`config.mk`:
```
export PLATFORM = ihp-sg13g2
export DESIGN_NAME = seg7_capture_decoder
export DESIGN_NICKNAME = d
export VERILOG_FILES = /design/src/rtl/seg7_capture_decoder.sv
export SDC_FILE = /design/constraint.sdc
export NUM_CORES = 1
export LEC_CHECK = 0
export CAP_MARGIN = 10
export CELL_PAD_IN_SITES_DETAIL_PLACEMENT = 0
export CELL_PAD_IN_SITES_GLOBAL_PLACEMENT = 1
export CORE_AREA = 30 30 120 123
export CTS_BUF_LIST = sg13g2_buf_4 sg13g2_buf_8
export DETAILED_ROUTE_END_ITERATION = 16
export DIE_AREA = 0 0 150 153
export DONT_BUFFER_PORTS = 1
export PLACE_DENSITY = 0.82
export SYNTH_ARGS = -nofsm -noshare
export SYNTH_HDL_FRONTEND = slang
export SYNTH_SLANG_ARGS = --single-unit
```
`constraint.sdc`:
```
create_clock -name clk -period 2.7 [get_ports clk]
set_clock_uncertainty 0.15 [all_clocks]
set_input_delay 0.135 -clock clk [delete_from_list [all_inputs] [get_ports clk]]
set_output_delay 0.135 -clock clk [all_outputs]
set_load 0.03 [all_outputs]
```
`src/rtl/seg7_capture_decoder.sv`:
```
`timescale 1ns/1ps
// seg7_capture_decoder
// Samples an asynchronous active-low abcdefg segment bus, filters it for
// stability, decodes accepted patterns back to a digit and checks that the
// digit stream follows a +1 modulo counting sequence.
// Optional build macro SEG7_HEX_EN: also decode A..F (digits 10..15) and
// count modulo 16 instead of modulo 10.
//
// Handshake/pulse semantics: digit_valid, illegal and seq_err are single-cycle
// pulses with no ready/backpressure; a consumer must sample them every cycle.
// digit and err_count are held levels that change only alongside an event.
module seg7_capture_decoder #(
    parameter int STABLE_CYCLES = 4,
    parameter int ERR_CNT_W     = 8
) (
    input  logic                 clk,
    input  logic                 rst_n,
    input  logic [6:0]           seg_in,
    input  logic                 clear,
    output logic [3:0]           digit,
    output logic                 digit_valid,
    output logic                 illegal,
    output logic                 seq_locked,
    output logic                 seq_err,
    output logic [ERR_CNT_W-1:0] err_count,
    output logic [1:0]           dbg_state
);

    typedef enum logic [1:0] {
        ST_UNLOCKED = 2'd0,
        ST_ARMED    = 2'd1,
        ST_LOCKED   = 2'd2
    } seq_state_t;

    localparam logic [6:0] SEG_BLANK = 7'b1111111;
    localparam int CNT_W = (STABLE_CYCLES > 1) ? $clog2(STABLE_CYCLES) : 1;
    localparam logic [CNT_W-1:0] CNT_MAX = CNT_W'(STABLE_CYCLES - 1);
`ifdef SEG7_HEX_EN
    localparam logic [3:0] LAST_DIGIT = 4'd15;
`else
    localparam logic [3:0] LAST_DIGIT = 4'd9;
`endif

    // Returns {legal, value}; blank and unknown patterns return legal=0.
    function automatic logic [4:0] decode_seg(input logic [6:0] p);
        case (p)
            7'b0000001: decode_seg = {1'b1, 4'd0};
            7'b1001111: decode_seg = {1'b1, 4'd1};
            7'b0010010: decode_seg = {1'b1, 4'd2};
            7'b0000110: decode_seg = {1'b1, 4'd3};
            7'b1001100: decode_seg = {1'b1, 4'd4};
            7'b0100100: decode_seg = {1'b1, 4'd5};
            7'b0100000: decode_seg = {1'b1, 4'd6};
            7'b0001111: decode_seg = {1'b1, 4'd7};
            7'b0000000: decode_seg = {1'b1, 4'd8};
            7'b0001100: decode_seg = {1'b1, 4'd9};
`ifdef SEG7_HEX_EN
            7'b0001000: decode_seg = {1'b1, 4'd10};
            7'b1100000: decode_seg = {1'b1, 4'd11};
            7'b0110001: decode_seg = {1'b1, 4'd12};
            7'b1000010: decode_seg = {1'b1, 4'd13};
            7'b0110000: decode_seg = {1'b1, 4'd14};
            7'b0111000: decode_seg = {1'b1, 4'd15};
`endif
            default:    decode_seg = {1'b0, 4'd0};
        endcase
    endfunction

    logic [6:0]       sync1, sync2, candidate, accepted;
    logic [CNT_W-1:0] cnt;
    logic             accept;
    logic [4:0]       dec;
    logic             cand_legal, cand_illegal;
    logic [3:0]       cand_value;

    seq_state_t       state, state_next;
    logic [3:0]       last, last_next, exp_digit;
    logic             seq_err_next;
    logic             err_event;

    // Two-flop synchronizer; sync2 is the only view of seg_in used downstream.
    always_ff @(posedge clk or negedge rst_n) begin
        if (!rst_n) begin
            sync1 <= SEG_BLANK;
            sync2 <= SEG_BLANK;
        end else begin
            sync1 <= seg_in;
            sync2 <= sync1;
        end
    end

    // Stability filter: restart the hold count on any change of the synced bus.
    always_ff @(posedge clk or negedge rst_n) begin
        if (!rst_n) begin
            candidate <= SEG_BLANK;
            accepted  <= SEG_BLANK;
            cnt       <= '0;
        end else begin
            if (sync2 != candidate) begin
                candidate <= sync2;
                cnt       <= '0;
            end else if (cnt < CNT_MAX) begin
                cnt <= cnt + CNT_W'(1);
            end
            if (accept) begin
                accepted <= candidate;
            end
        end
    end

    // Acceptance and classification of the held candidate pattern.
    always_comb begin
        accept       = (cnt == CNT_MAX) && (candidate != accepted);
        dec          = decode_seg(candidate);
        cand_legal   = dec[4];
        cand_value   = dec[3:0];
        cand_illegal = !dec[4] && (candidate != SEG_BLANK);
    end

    // Registered decode result and event pulses.
    always_ff @(posedge clk or negedge rst_n) begin
        if (!rst_n) begin
            digit       <= 4'd0;
            digit_valid <= 1'b0;
            illegal     <= 1'b0;
        end else begin
            digit_valid <= accept && cand_legal;
            illegal     <= accept && cand_illegal;
            if (accept && cand_legal) begin
                digit <= cand_value;
            end
        end
    end

    // Sequence checker next-state: advances only on an accepted pattern.
    always_comb begin
        state_next   = state;
        last_next    = last;
        seq_err_next = 1'b0;
        exp_digit    = (last == LAST_DIGIT) ? 4'd0 : last + 4'd1;
        if (accept) begin
            if (cand_legal) begin
                last_next = cand_value;
                case (state)
                    ST_UNLOCKED: state_next = ST_ARMED;
                    ST_ARMED:    state_next = (cand_value == exp_digit) ? ST_LOCKED : ST_ARMED;
                    ST_LOCKED: begin
                        if (cand_value != exp_digit) begin
                            seq_err_next = 1'b1;
                            state_next   = ST_ARMED;
                        end
                    end
                    default:     state_next = ST_UNLOCKED;
                endcase
            end else begin
                state_next = ST_UNLOCKED;
            end
        end
        // clear drops the lock but lets a coincident seq_err pulse through.
        if (clear) begin
            state_next = ST_UNLOCKED;
        end
    end

    // Sequence checker state register and its registered outputs.
    always_ff @(posedge clk or negedge rst_n) begin
        if (!rst_n) begin
            state      <= ST_UNLOCKED;
            last       <= 4'd0;
            seq_locked <= 1'b0;
            seq_err    <= 1'b0;
        end else begin
            state      <= state_next;
            last       <= last_next;
            seq_locked <= (state_next == ST_LOCKED);
            seq_err    <= seq_err_next;
        end
    end

    assign err_event = (accept && cand_illegal) || seq_err_next;

    // Saturating error counter; clear takes priority over a coincident event.
    always_ff @(posedge clk or negedge rst_n) begin
        if (!rst_n) begin
            err_count <= '0;
        end else if (clear) begin
            err_count <= '0;
        end else if (err_event && (err_count != {ERR_CNT_W{1'b1}})) begin
            err_count <= err_count + ERR_CNT_W'(1);
        end
    end

    assign dbg_state = state;

endmodule
```
-- Word level (Yosys, flattened, before mapping)
Cells that the tools add are included.
Widths: inputs -> output; s select.
- flip-flop bits (word level): 52
- $add $sub $neg: 3
- order comparisons: 1
- equal/unequal tests: 20
- mux-type cells: 16
- reduce and logical (&&, ||, !) cells: 12
- operators by type and width (operator ; count):
    $pmux 5 s10 ; 1
    $mux 8 ; 2
    $eq 7x4->1 const B ; 2
    $eq 7x6->1 const B ; 2
    $eq 7x7->1 const B ; 2
    $mux 2 ; 7
    $ne 7x7->1 ; 2
    $add 8x1->8 const B ; 1
    $ne 8x8->1 const B ; 1
    $eq 7x1->1 const B ; 1
    $eq 7x3->1 const B ; 1
    $eq 7x5->1 const B ; 1
    $logic_not 7->1 ; 1
    $ne 7x7->1 const B ; 1
    $eq 2x2->1 const B ; 3
    $pmux 2 s3 ; 1
    $logic_and 1x1->1 ; 5
    $add 4x1->4 const B ; 1
    $eq 4x4->1 ; 1
    $eq 4x4->1 const B ; 1
    $mux 1 ; 4
    $mux 4 ; 1
    $ne 4x4->1 ; 1
    $reduce_bool 2->1 ; 2
    other kinds (7) ; 7

-- Depth between registers and ports, before layout
Gate-level depths: netlist (run 1).
- word-level depth: 11
- gate-level depth with buffers: 10
- mapped depth without buffers: 8

-- Worst setup path after synthesis (run 1)
Ideal clock, no wire load.
- path type: flip-flop to flip-flop
- start: register candidate[1]
- end: register err_count[2]
- setup time: 0.122 ns
- arrival: 1.459 ns
- slack: 0.969 ns
- stages on the path, launching flop included: 11
- buffers on the path: 2
- path through: dfrbpq_1 > buf_4 > nand2_1 > nor3_1 > xor2_1 > nand3b_1 > a22oi_1 > o21ai_1 > buf_2 > nand3_1 > mux2_1
- longest elaborated chain between the ends: 10
- elaborated cells between the ends (all ways): 25
- classes of those cells: 12 x eq/ne; 5 x mux; 8 x reduce/logical
- RTL lines (element ; RTL line ; source):
    from (decl) ; 69 ; logic [6:0] sync1, sync2, candidate, accepted;
    from (signal assigned) ; 100 ; candidate <= sync2;
    $eq 7x4->1, or another cell as far along ; 46 ; case (p)
    $pmux 5 s10 ; 46 ;
    $ne 4x4->1 ; 148 ; if (cand_value != exp_digit) begin
    $mux 1 ; 148 ;
    $mux 1 ; 144 ; case (state)
    $mux 1 ; 142 ; if (cand_legal) begin
    $mux 1 ; 141 ; if (accept) begin
    $logic_or 1x1->1 (*) ; 180 ; assign err_event = (accept && cand_illegal) || seq_err_next;
    $logic_and 1x1->1 (*) ; 188 ; end else if (err_event && (err_count != {ERR_CNT_W{1'b1}})) begin
    $reduce_bool 2->1 (no source line) (*) ; -- ;
    to (signal assigned) ; 189 ; err_count <= err_count + ERR_CNT_W'(1);
    to (decl) ; 25 ; output logic [ERR_CNT_W-1:0] err_count,
Mark *: on every way between the ends. The rest lies on a longest branch, timed or not.
A chain may end at the register's enable or synchronous reset.

-- Final worst setup path (run 1)
- start: register candidate[0]
- end: register err_count[2]
The elaborated chain is that of the path after synthesis.

==> flow_metrics.py, run 1 <==
metrics = {
    "outcome": {
        "run_status": "complete, no violations",
    },
    "final_layout": {
        "area_growth_pct": 5.84,
        "stdcell_count": 259,
        "fin_nets": 271,
        "layout-drive-gt1-share_pct": 5.41,
        "layout_common_cells": "dfrbpq_1, buf_1, inv_1, xor2_1",
        "layout_commonest_cell": "dfrbpq_1",
        "num_antenna_cells": 0,
    },
    "sta": {
        "drv_slew": 0,
        "finalSetupTns_ns": 0,
        "relSlewSlack_pct": 87.7,
        "min_period_ns": 2.20,
        "fmax_mhz": 454,
        "hold_viol": 0,
        "setup_viol": 0,
        "worst_slew_pin_slew_ns": 0.309,
        "drv_fanout": 0,
        "final.period_utilization_pct": 81.6,
        "rsz0062_at_grt": "false",
    },
    "yosys": {
        "synthCells": 236,
        "ys_seq_area_share_pct": 54.1,
        "ys_ff_latch": 48,
        "synth_flop_cell": "dfrbpq_1",
        "syn_area_um2": 4350,
        "synth.distinct_cells": 31,
        "yosys_warnings": 1,
        "synth_nets": 246,
        "synth.avg_cell_area_um2": 18.4,
    },
    "setup_path": {
        "reg2reg_depth": 10,
        "crit_fanout": 8,
        "cp.arrival_ns": 2.17,
        "critical_path_class": "reg -> reg",
        "start_kind": "register",
        "end_kind": "register",
        "cp.required_ns": 2.67,
    },
    "floorplanning": {
        "taps": 0,
        "core-area_um2": 8140,
        "start_util_pct": 53.4,
        "pin_count": 28,
        "die_w_um": 150,
        "die_height_um": 153,
        "fp-row-count": 24,
        "die_area_um2": 23000,
    },
    "placement": {
        "portBuffers": 0,
        "place_congestion": 0.501,
        "place_inst": 231,
        "dp.final_hpwl_um": 4630,
    },
    "worst_hold_path": {
        "hold_class": "reg -> reg",
        "hold_depth": 0,
    },
    "drt": {
        "num_vias": 1633,
        "avgViaCountPerCell": 6.31,
        "wire_per_inst_um": 25.5,
        "dr.pass1.iters": 4,
        "drc": 0,
        "drtAntennaViolNets": 0,
        "drt-initial-drc-count": 91,
        "wl_um": 6610,
    },
    "clock_network": {
        "clk_root_buffer_cell": "buf_4",
        "cts_tree": "done",
        "postCtsSetupBuffers": 0,
        "path_clk_slew_ns": 0.05,
        "clock_path_buffers": 2,
        "cts.htree.levels": 3,
        "cts_sinks": 48,
        "clk_latency_ns": 0.23,
        "cts_buffers": 9,
    },
    "global_route": {
        "grt_max_degree": 49,
        "grt_use_metal2_pct": 9.67,
        "grt_pass1_wl_um": 9960,
        "busiest_layer": "Metal2",
        "grtUsagemetal4_pct": 0,
        "antenna_found_initial": 0,
        "first_global_vias": 1606,
        "grt_usage_pct": 3.89,
        "gr-total-overflow": 0,
        "grt_util_metal3_pct": 6.22,
    },
    "power": {
        "peakVddDrop_uv": 2580,
        "leakage_nw": 244,
        "p_per_area_nw_per_um2": 282,
    },
    "flow_run": {
        "maxCapViolCount": 0,
    },
}
## power by group
group	switching (mW)	internal (mW)	total [mW]
Clock	0.143	0.122	0.266
Sequential	0.00700	0.963	0.970
Combinational	0.0334	0.0265	0.0600
Total	0.183	1.11	1.30
## through the flow
| step | hold slack, ns | cell area [µm²] | power, mW | setup WS [ns] | utilization [%] |
|---|---|---|---|---|---|
| global placement | 0.0339 | 4250 | 1.02 | 0.593 | 52.2 |
| floorplan | 0.0336 | 4350 | 1.02 | 0.969 | - |
| detailed placement | 0.0342 | 4250 | 1.02 | 0.525 | 52.2 |
| global route | 0.0444 | 4600 | 1.33 | 0.319 | 56.5 |
| CTS | 0.0440 | 4530 | 1.30 | 0.519 | 55.6 |
| finish | 0.0438 | 4600 | 1.30 | 0.496 | 56.5 |
## routing by layer
metal   up-vias  part of all wire [%]  routed length, µm
Metal3       23                    45               2990
Metal2      732                    53               3480
Metal4        0                   2.0                133
Metal5        -                     0                  0
Metal1      878                     -                  -
## flip-flops by register name (all words and copies together), names as in the netlist
name         cells
seq_err          1
illegal          1
cnt              2
candidate        7
sync2            7
seq_locked       1
digit            4
err_count        8
sync1            7
digit_valid      1
accepted         7
dbg_state        2
## worst max-delay path, cell delays in order, from the launching register on
cell      delay, ns
dfrbpq_1       0.19
buf_1          0.18
nand2_2        0.14
nor4_1         0.29
xnor2_1        0.12
a22oi_1        0.09
a22oi_1        0.16
o21ai_1        0.28
buf_1          0.22
nand3_1        0.12
mux2_1         0.15
## synthesized netlist by cell type, types with 4 or more instances
cell type | n | share of area [%]
dfrbpq_1 | 48 | 54
inv_1 | 20 | 2.5
xor2_1 | 15 | 5.0
nor2b_1 | 13 | 2.7
o21ai_1 | 13 | 2.7
mux2_1 | 12 | 5.0
a21oi_1 | 11 | 2.3
nand2_1 | 10 | 1.7
nand2b_1 | 9 | 1.9
and2_1 | 8 | 1.7
buf_1 | 8 | 1.3
nor2_1 | 8 | 1.3
xnor2_1 | 8 | 2.7
nand3_1 | 7 | 1.5
a22oi_1 | 6 | 1.5
nor3_1 | 6 | 1.3
a221oi_1 | 4 | 1.3
nand3b_1 | 4 | 1.2
## path summary, 6_finish.rpt
check / startpoint / to / slack, ns
max: candidate[0] / err_count[2] / 0.50
min: sync1[0] / sync2[0] / 0.04
max reg2reg: candidate[0] / err_count[2] / 0.50
min reg2reg: sync1[0] / sync2[0] / 0.04
max in group asynchronous: rst_n / sync2[6] / 1.28
min in group asynchronous: rst_n / cnt[1] / 0.33
## cell families (layout without fill, tap and decap cells)
kind of cell / Yosys count / count (layout) / share of synthesized area, %
compound gates: 37 / 37 / 8.76
xor+xnor: 23 / 23 / 7.68
buf+inv: 36 / 59 / 6.55
flops: 48 / 48 / 54.1
mux: 13 / 13 / 5.47
simple gates: 79 / 79 / 17.5
## what timing repair did
action                    4_1_cts  5_1_grt
hold endpoints to repair       66        0
gates resized for setup         0        0
hold buffers                    9        0
## layout make-up
class / count / area (µm²)
clock buffers: 9 / 131
fillers: 432 / 3540
inverters: 20 / 109
multi-input cells: 152 / 1710
flip-flops and latches: 48 / 2350
repair buffers: 30 / 299
(Power assumes the default switching activity.)
==> run 2, diff against run 1 <==
--- a/config.mk
+++ b/config.mk
@@ -5,15 +5,16 @@
 export SDC_FILE = /design/constraint.sdc
 export NUM_CORES = 1
 export LEC_CHECK = 0
+export ABC_AREA = 1
 export CAP_MARGIN = 10
 export CELL_PAD_IN_SITES_DETAIL_PLACEMENT = 0
 export CELL_PAD_IN_SITES_GLOBAL_PLACEMENT = 1
-export CORE_AREA = 30 30 120 123
+export CORE_AREA = 30 30 123 126
 export CTS_BUF_LIST = sg13g2_buf_4 sg13g2_buf_8
 export DETAILED_ROUTE_END_ITERATION = 16
-export DIE_AREA = 0 0 150 153
+export DIE_AREA = 0 0 153 156
 export DONT_BUFFER_PORTS = 1
-export PLACE_DENSITY = 0.82
+export PLACE_DENSITY = 0.78
 export SYNTH_ARGS = -nofsm -noshare
 export SYNTH_HDL_FRONTEND = slang
 export SYNTH_SLANG_ARGS = --single-unit
==> constraint.sdc (replaced) <==
create_clock -name clk -period 2.1 [get_ports clk]
set_clock_uncertainty 0.15 [all_clocks]
set_input_delay 0.105 -clock clk [delete_from_list [all_inputs] [get_ports clk]]
set_output_delay 0.105 -clock clk [all_outputs]
set_load 0.03 [all_outputs]
==> flow_metrics.py, run 2 <==
metrics = {
    "final_layout": {
        "fin_nets": 304,
        "largest_reg_flops": 8,
        "postLayoutCellArea_um2": 4460,
        "regMostFlops": "err_count",
        "layout_common_cells": "dfrbpq_1, inv_1, nand2_1, nor2_1, nand3_1",
        "num_antenna_cells": 0,
        "area_growth_pct": 6.17,
        "layout_commonest_cell": "dfrbpq_1",
        "layout-drive-gt1-share_pct": 7.53,
        "fill_cells": 521,
        "utilization_pct": 51.0,
        "stdcell_count": 292,
    },
    "clock_network": {
        "cts_buffers": 9,
        "postCtsSetupBuffers": 0,
        "clock_path_buffers": 2,
        "clk_latency_ns": 0.23,
        "cts.htree.levels": 3,
        "clk_root_buffer_cell": "buf_4",
        "cts_sinks": 48,
        "path_clk_slew_ns": 0.05,
        "cts_tree": "done",
    },
    "drt": {
        "wl_um": 6330,
        "num_vias": 1640,
        "wl_metal3_um": 2750,
        "wire_per_inst_um": 21.7,
        "drtAntennaViolNets": 0,
        "drc": 0,
        "drt-initial-drc-count": 94,
        "avgViaCountPerCell": 5.62,
        "metal4_length_um": 16,
        "dr.pass1.iters": 4,
        "routedLengthmetal2_um": 3560,
    },
    "setup_path": {
        "crit_fanout": 7,
        "path_cells": "nand3_1 > nor2_2 > nor2_1 > nand2_1 > nand2b_1 > a21oi_1 > nand3_1 > nand2_2 > nand2_2 > nand2_2 > nand2_2 > nand2_1 > nand2_1",
        "end_kind": "register",
        "cp.arrival_ns": 1.71,
        "start_kind": "register",
        "reg2reg_from": "candidate[6]",
        "path_common_cell": "nand2_2",
        "worstSetupStartpoint": "candidate[6]",
        "critical_path_class": "reg -> reg",
        "crit_slowest_cell": "dfrbpq_1",
        "slowest_delay_ns": 0.27,
        "cp.required_ns": 2.07,
    },
    "yosys": {
        "yosys-top-cells-count": "dfrbpq_1, inv_1, nand2_1",
        "synth_largest_area_cell": "dfrbpq_1",
        "synth.avg_cell_area_um2": 15.5,
        "ys_seq_area_share_pct": 55.9,
        "synthCells": 272,
        "netlist_top_cells_area": "dfrbpq_1, nand2_1, inv_1",
        "synth_top_area_share_pct": 55.9,
        "yosysMostFrequentCell": "dfrbpq_1",
        "synth_flop_cell": "dfrbpq_1",
        "ys_ff_latch": 48,
        "yosys_warnings": 1,
        "syn_area_um2": 4200,
        "synth_nets": 282,
        "synth.distinct_cells": 22,
    },
    "global_route": {
        "antenna_found_initial": 0,
        "grt_pass1_wl_um": 9870,
        "gr-total-overflow": 0,
        "grt_usage_pct": 3.72,
        "first_global_vias": 1626,
        "grt_max_degree": 49,
    },
    "power": {
        "p_int_mw": 1.42,
        "switchingPower_mw": 0.231,
        "leakage_nw": 283,
        "swShare_pct": 14.0,
        "sequentialPowerShare_pct": 75.6,
        "combPwrFrac_pct": 3.3,
        "p_clk_share_pct": 21.1,
        "peakVddDrop_uv": 2750,
        "p_per_area_nw_per_um2": 370,
    },
    "sta": {
        "worst_slack_ns": 0.364,
        "finalSetupTns_ns": 0,
        "setup_viol": 0,
        "relSlewSlack_pct": 88.4,
        "final.period_utilization_pct": 82.7,
        "drv_fanout": 0,
        "rsz0062_at_grt": "false",
        "min_period_ns": 1.74,
        "worst_slew_pin_slew_ns": 0.291,
        "drv_slew": 0,
        "fmax_mhz": 576,
        "hold_viol": 0,
    },
    "placement": {
        "dp.final_hpwl_um": 4500,
        "place_ws_ns": 0.396,
        "place_congestion": 0.488,
        "placed_area_um2": 4130,
        "portBuffers": 0,
        "place_inst": 266,
    },
    "floorplanning": {
        "fp-row-count": 25,
        "pin_count": 28,
        "die_area_um2": 23900,
        "die_height_um": 156,
        "start_util_pct": 48.0,
        "die_w_um": 153,
        "core-area_um2": 8750,
        "taps": 0,
    },
    "worst_hold_path": {
        "hold_class": "reg -> reg",
        "hp-start": "sync1[3]",
    },
    "outcome": {
        "run_status": "complete, no violations",
    },
    "flow_run": {
        "maxCapViolCount": 0,
    },
}
-- run 2: changes by cell type in the layout (fill, tap and decap cells not counted), moves of 5 or more --
cell      before  now
a21oi_1       11   16
and2_1         8    0
buf_1         21   12
inv_1         20   47
mux2_1        12    1
nand2_1       10   46
nand2_2        1    6
nand2b_1       9    3
nand3_1        7   19
nor2_1         8   32
nor2b_1       13    3
o21ai_1       13    7
xor2_1        15    9
-- run 2: what timing repair did --
item,in CTS,in global routing
gates resized for setup,0,0
endpoints found under the hold margin,62,0
hold buffers,9,0
-- run 2: worst max-delay path: cells and delay by family, from the launching register on --
kind | cells | cell delay (ns)
compound gates | 1 | 0.10
flops | 1 | 0.27
simple gates | 12 | 1.11
-- run 2: per-layer routing --
layer   part of all wire (%)  GRT usage, %
Metal2                    56          9.52
Metal3                    44          5.81
Metal4                  0.25             0
Metal5                     0             0
-- run 2: cell families after synthesis --
logic type	after synthesis	share of synthesized area, %
AOI/OAI and AO/OA	26	5.74
xor gates and xnor gates	14	4.83
buffers and inverters	59	8.93
DFF	48	55.9
muxes	1	0.432
and+or+nand+nor	124	24.1
-- run 2: stage by stage --
stage	total power, mW	hold slack [ns]
final	1.65	0.0451
after global routing	1.70	0.0477
after CTS	1.66	0.0465
after detailed placement	1.29	0.00749
after global placement	1.29	0.00744
after floorplan	1.29	0.00584
-- run 2: path summary, 6_finish.rpt --
kind                                endpoint  slack [ns]  depth (start not counted)
worst max-delay path            err_count[3]        0.36                         13
min in group asynchronous       err_count[5]        0.40                          2
worst min-delay path                sync2[3]        0.05                          0
max in group asynchronous       candidate[3]        0.92                          4
worst max register to register  err_count[3]        0.36                         13
worst min register to register      sync2[3]        0.05                          0
-- run 2: final cells by class --
type	count	area [µm²]	share of cell area, %
Timing Repair Buffer	21	234	5.24
Inverter	49	270	6.06
Multi-Input combinational cell	165	1480	33.1
Clock buffer	9	131	2.93
Sequential cell	48	2350	52.7
-- run 2: power by group through the flow --
stage / Sequential (mW) / Clock, mW / Combinational [mW]
after floorplan: 1.26 / 0 / 0.0317
after global placement: 1.26 / 0 / 0.0289
after detailed placement: 1.26 / 0 / 0.0288
after CTS: 1.25 / 0.359 / 0.0512
after global routing: 1.25 / 0.390 / 0.0612
final: 1.25 / 0.348 / 0.0546
==> run 3, diff against run 2 <==
==> config.mk (replaced) <==
export PLATFORM = ihp-sg13g2
export DESIGN_NAME = seg7_capture_decoder
export DESIGN_NICKNAME = d
export VERILOG_FILES = /design/src/rtl/seg7_capture_decoder.sv
export SDC_FILE = /design/constraint.sdc
export NUM_CORES = 1
export LEC_CHECK = 0
export ABC_AREA = 0
export CAP_MARGIN = 10
export CELL_PAD_IN_SITES_DETAIL_PLACEMENT = 0
export CELL_PAD_IN_SITES_GLOBAL_PLACEMENT = 1
export CORE_AREA = 30 30 128 131
export CTS_BUF_LIST = sg13g2_buf_4 sg13g2_buf_8
export DETAILED_ROUTE_END_ITERATION = 16
export DIE_AREA = 0 0 158 161
export DONT_BUFFER_PORTS = 1
export PLACE_DENSITY = 0.73
export SYNTH_ARGS = -nofsm -noshare
export SYNTH_HDL_FRONTEND = slang
export SYNTH_SLANG_ARGS = --single-unit
==> constraint.sdc (replaced) <==
create_clock -name clk -period 1.4 [get_ports clk]
set_clock_uncertainty 0.15 [all_clocks]
set_input_delay 0.07 -clock clk [delete_from_list [all_inputs] [get_ports clk]]
set_output_delay 0.07 -clock clk [all_outputs]
set_load 0.03 [all_outputs]
==> flow_metrics.py, run 3 (synthesized netlist as in run 1, its figures left out) <==
metrics = {
    "floorplanning": {
        "die_area_um2": 25400,
        "taps": 0,
        "die_w_um": 158,
        "pin_count": 28,
        "fp-row-count": 26,
        "die_height_um": 161,
        "start_util_pct": 45.4,
        "core-area_um2": 9580,
    },
    "placement": {
        "portBuffers": 0,
        "placed_area_um2": 4840,
        "dp.final_hpwl_um": 5320,
        "place_inst": 297,
        "place_congestion": 0.502,
    },
    "sta": {
        "setup_viol": 22,
        "drv_fanout": 0,
        "worst_slack_ns": -0.365,
        "min_period_ns": 1.77,
        "relSlewSlack_pct": 91.0,
        "rsz0062_at_grt": "true",
        "fmax_mhz": 566,
        "hold_viol": 0,
        "drv_slew": 0,
        "final.period_utilization_pct": 126,
        "worst_slew_pin_slew_ns": 0.225,
    },
    "setup_path": {
        "end_kind": "register",
        "critical_path_class": "reg -> reg",
        "path_delay_family": "compound AO/OA/AOI/OAI gates",
        "slowest_delay_ns": 0.23,
        "cp.required_ns": 1.36,
        "cp_num_buf_inv": 2,
        "path_cells": "buf_1 > nand2b_1 > o21ai_1 > a22oi_1 > o21ai_1 > nand3_1 > o21ai_1 > buf_8 > nand4_1 > mux2_1",
        "crit_fanout": 8,
        "crit_slowest_cell": "dfrbpq_2",
        "path_common_cell": "o21ai_1",
        "cp.arrival_ns": 1.73,
        "start_kind": "register",
    },
    "global_route": {
        "first_global_vias": 1954,
        "grt_max_degree": 49,
        "grt_usage_pct": 4.09,
        "antenna_found_initial": 0,
        "grt_pass1_wl_um": 11700,
        "gr-total-overflow": 0,
    },
    "drt": {
        "wire_per_inst_um": 22.3,
        "num_vias": 1868,
        "drc": 0,
        "dr.pass1.iters": 4,
        "drtAntennaViolNets": 0,
        "wl_um": 7560,
        "drt-initial-drc-count": 50,
        "avgViaCountPerCell": 5.51,
    },
    "power": {
        "power.total_mw": 2.57,
        "p_per_area_nw_per_um2": 477,
        "leakage_nw": 289,
        "peakVddDrop_uv": 4100,
    },
    "final_layout": {
        "layout-drive-gt1-share_pct": 15.0,
        "num_antenna_cells": 0,
        "area_growth_pct": 24.1,
        "stdcell_count": 339,
        "postLayoutCellArea_um2": 5400,
        "fin_nets": 344,
        "regMostFlops": "err_count",
        "layout_commonest_cell": "buf_1",
        "largest_reg_flops": 8,
        "layout_common_cells": "buf_1, dfrbpq_1, inv_1, buf_2, xor2_1",
    },
    "clock_network": {
        "path_clk_slew_ns": 0.05,
        "clock_path_buffers": 2,
        "cts.htree.levels": 3,
        "cts_tree": "done",
        "cts_sinks": 48,
        "clk_root_buffer_cell": "buf_4",
        "cts_buffers": 9,
        "clk_latency_ns": 0.23,
    },
    "worst_hold_path": {
        "hold_class": "reg -> reg",
    },
    "outcome": {
        "violations": "setup timing",
        "run_status": "finished, violations left",
    },
    "flow_run": {
        "maxCapViolCount": 0,
    },
}
-- run 3: cell count changes in the layout (fill, tap and decap cells not counted), moves of 8 or more --
cell | before | now
buf_2 | 0 | 16
nor2b_1 | 3 | 11
nand3_1 | 19 | 7
buf_1 | 12 | 66
nand2_1 | 46 | 9
and2_1 | 0 | 8
nor2_1 | 32 | 7
mux2_1 | 1 | 12
inv_1 | 47 | 27
-- run 3: area by class of cell --
cell class	instances	area [µm²]
Inverter	20	109
Clock inverter	7	38.1
Multi-Input combinational cell	152	1750
Sequential cell	48	2360
Clock buffer	9	131
Fill cell	539	4180
Timing Repair Buffer	103	1010
-- run 3: final timing paths --
kind                               from            to  slack (ns)  cells past startpoint
setup / recovery           candidate[3]  err_count[5]       -0.37                     10
hold / removal                 sync1[0]      sync2[0]        0.05                      0
setup reg to reg           candidate[3]  err_count[5]       -0.37                     10
hold reg to reg                sync1[0]      sync2[0]        0.05                      0
max in group asynchronous         rst_n      sync1[4]        0.09                      5
min in group asynchronous         rst_n      digit[1]        0.37                      2
-- run 3: metrics by stage --
step	setup WS, ns	hold WS (ns)	utilization, %	setup TNS [ns]
4_1_cts	-0.358	0.0476	55.1	-15.99
3_3_place_gp	-0.341	-0.0277	50.5	-5.19
6_report	-0.365	0.0477	56.4	-3.86
5_1_grt	-0.483	0.0545	56.4	-6.11
3_5_place_dp	-0.368	-0.0278	50.5	-5.39
2_1_floorplan	-0.292	-0.0292	-	-2.21
-- run 3: where the power goes --
group / internal (mW) / switching (mW)
Sequential: 1.86 / 0.0152
Combinational: 0.0746 / 0.0721
Clock: 0.252 / 0.299
-- run 3: repair_timing --
item / in CTS / in global routing
hold endpoints to repair: 66 / 0
endpoints found under the setup margin: 23 / 37
pin swaps: 8 / 10
setup buffers: 3 / 1
hold buffers: 13 / 0
resized for setup: 15 / 9
-- run 3: metal layers --
layer	vias to the layer above	GRT usage [%]	routed length, µm
Metal1	1038	-	-
Metal2	811	10.1	4030
Metal3	19	6.62	3430
Metal4	0	0	88
Metal5	-	0	0
-- run 3: worst register-to-register path: stages (launching register included) --
cell and delay, ns:
dfrbpq_2 0.23, buf_1 0.09, nand2b_1 0.08, o21ai_1 0.18
a22oi_1 0.12, o21ai_1 0.07, nand3_1 0.13, o21ai_1 0.18
buf_8 0.13, nand4_1 0.11, mux2_1 0.16
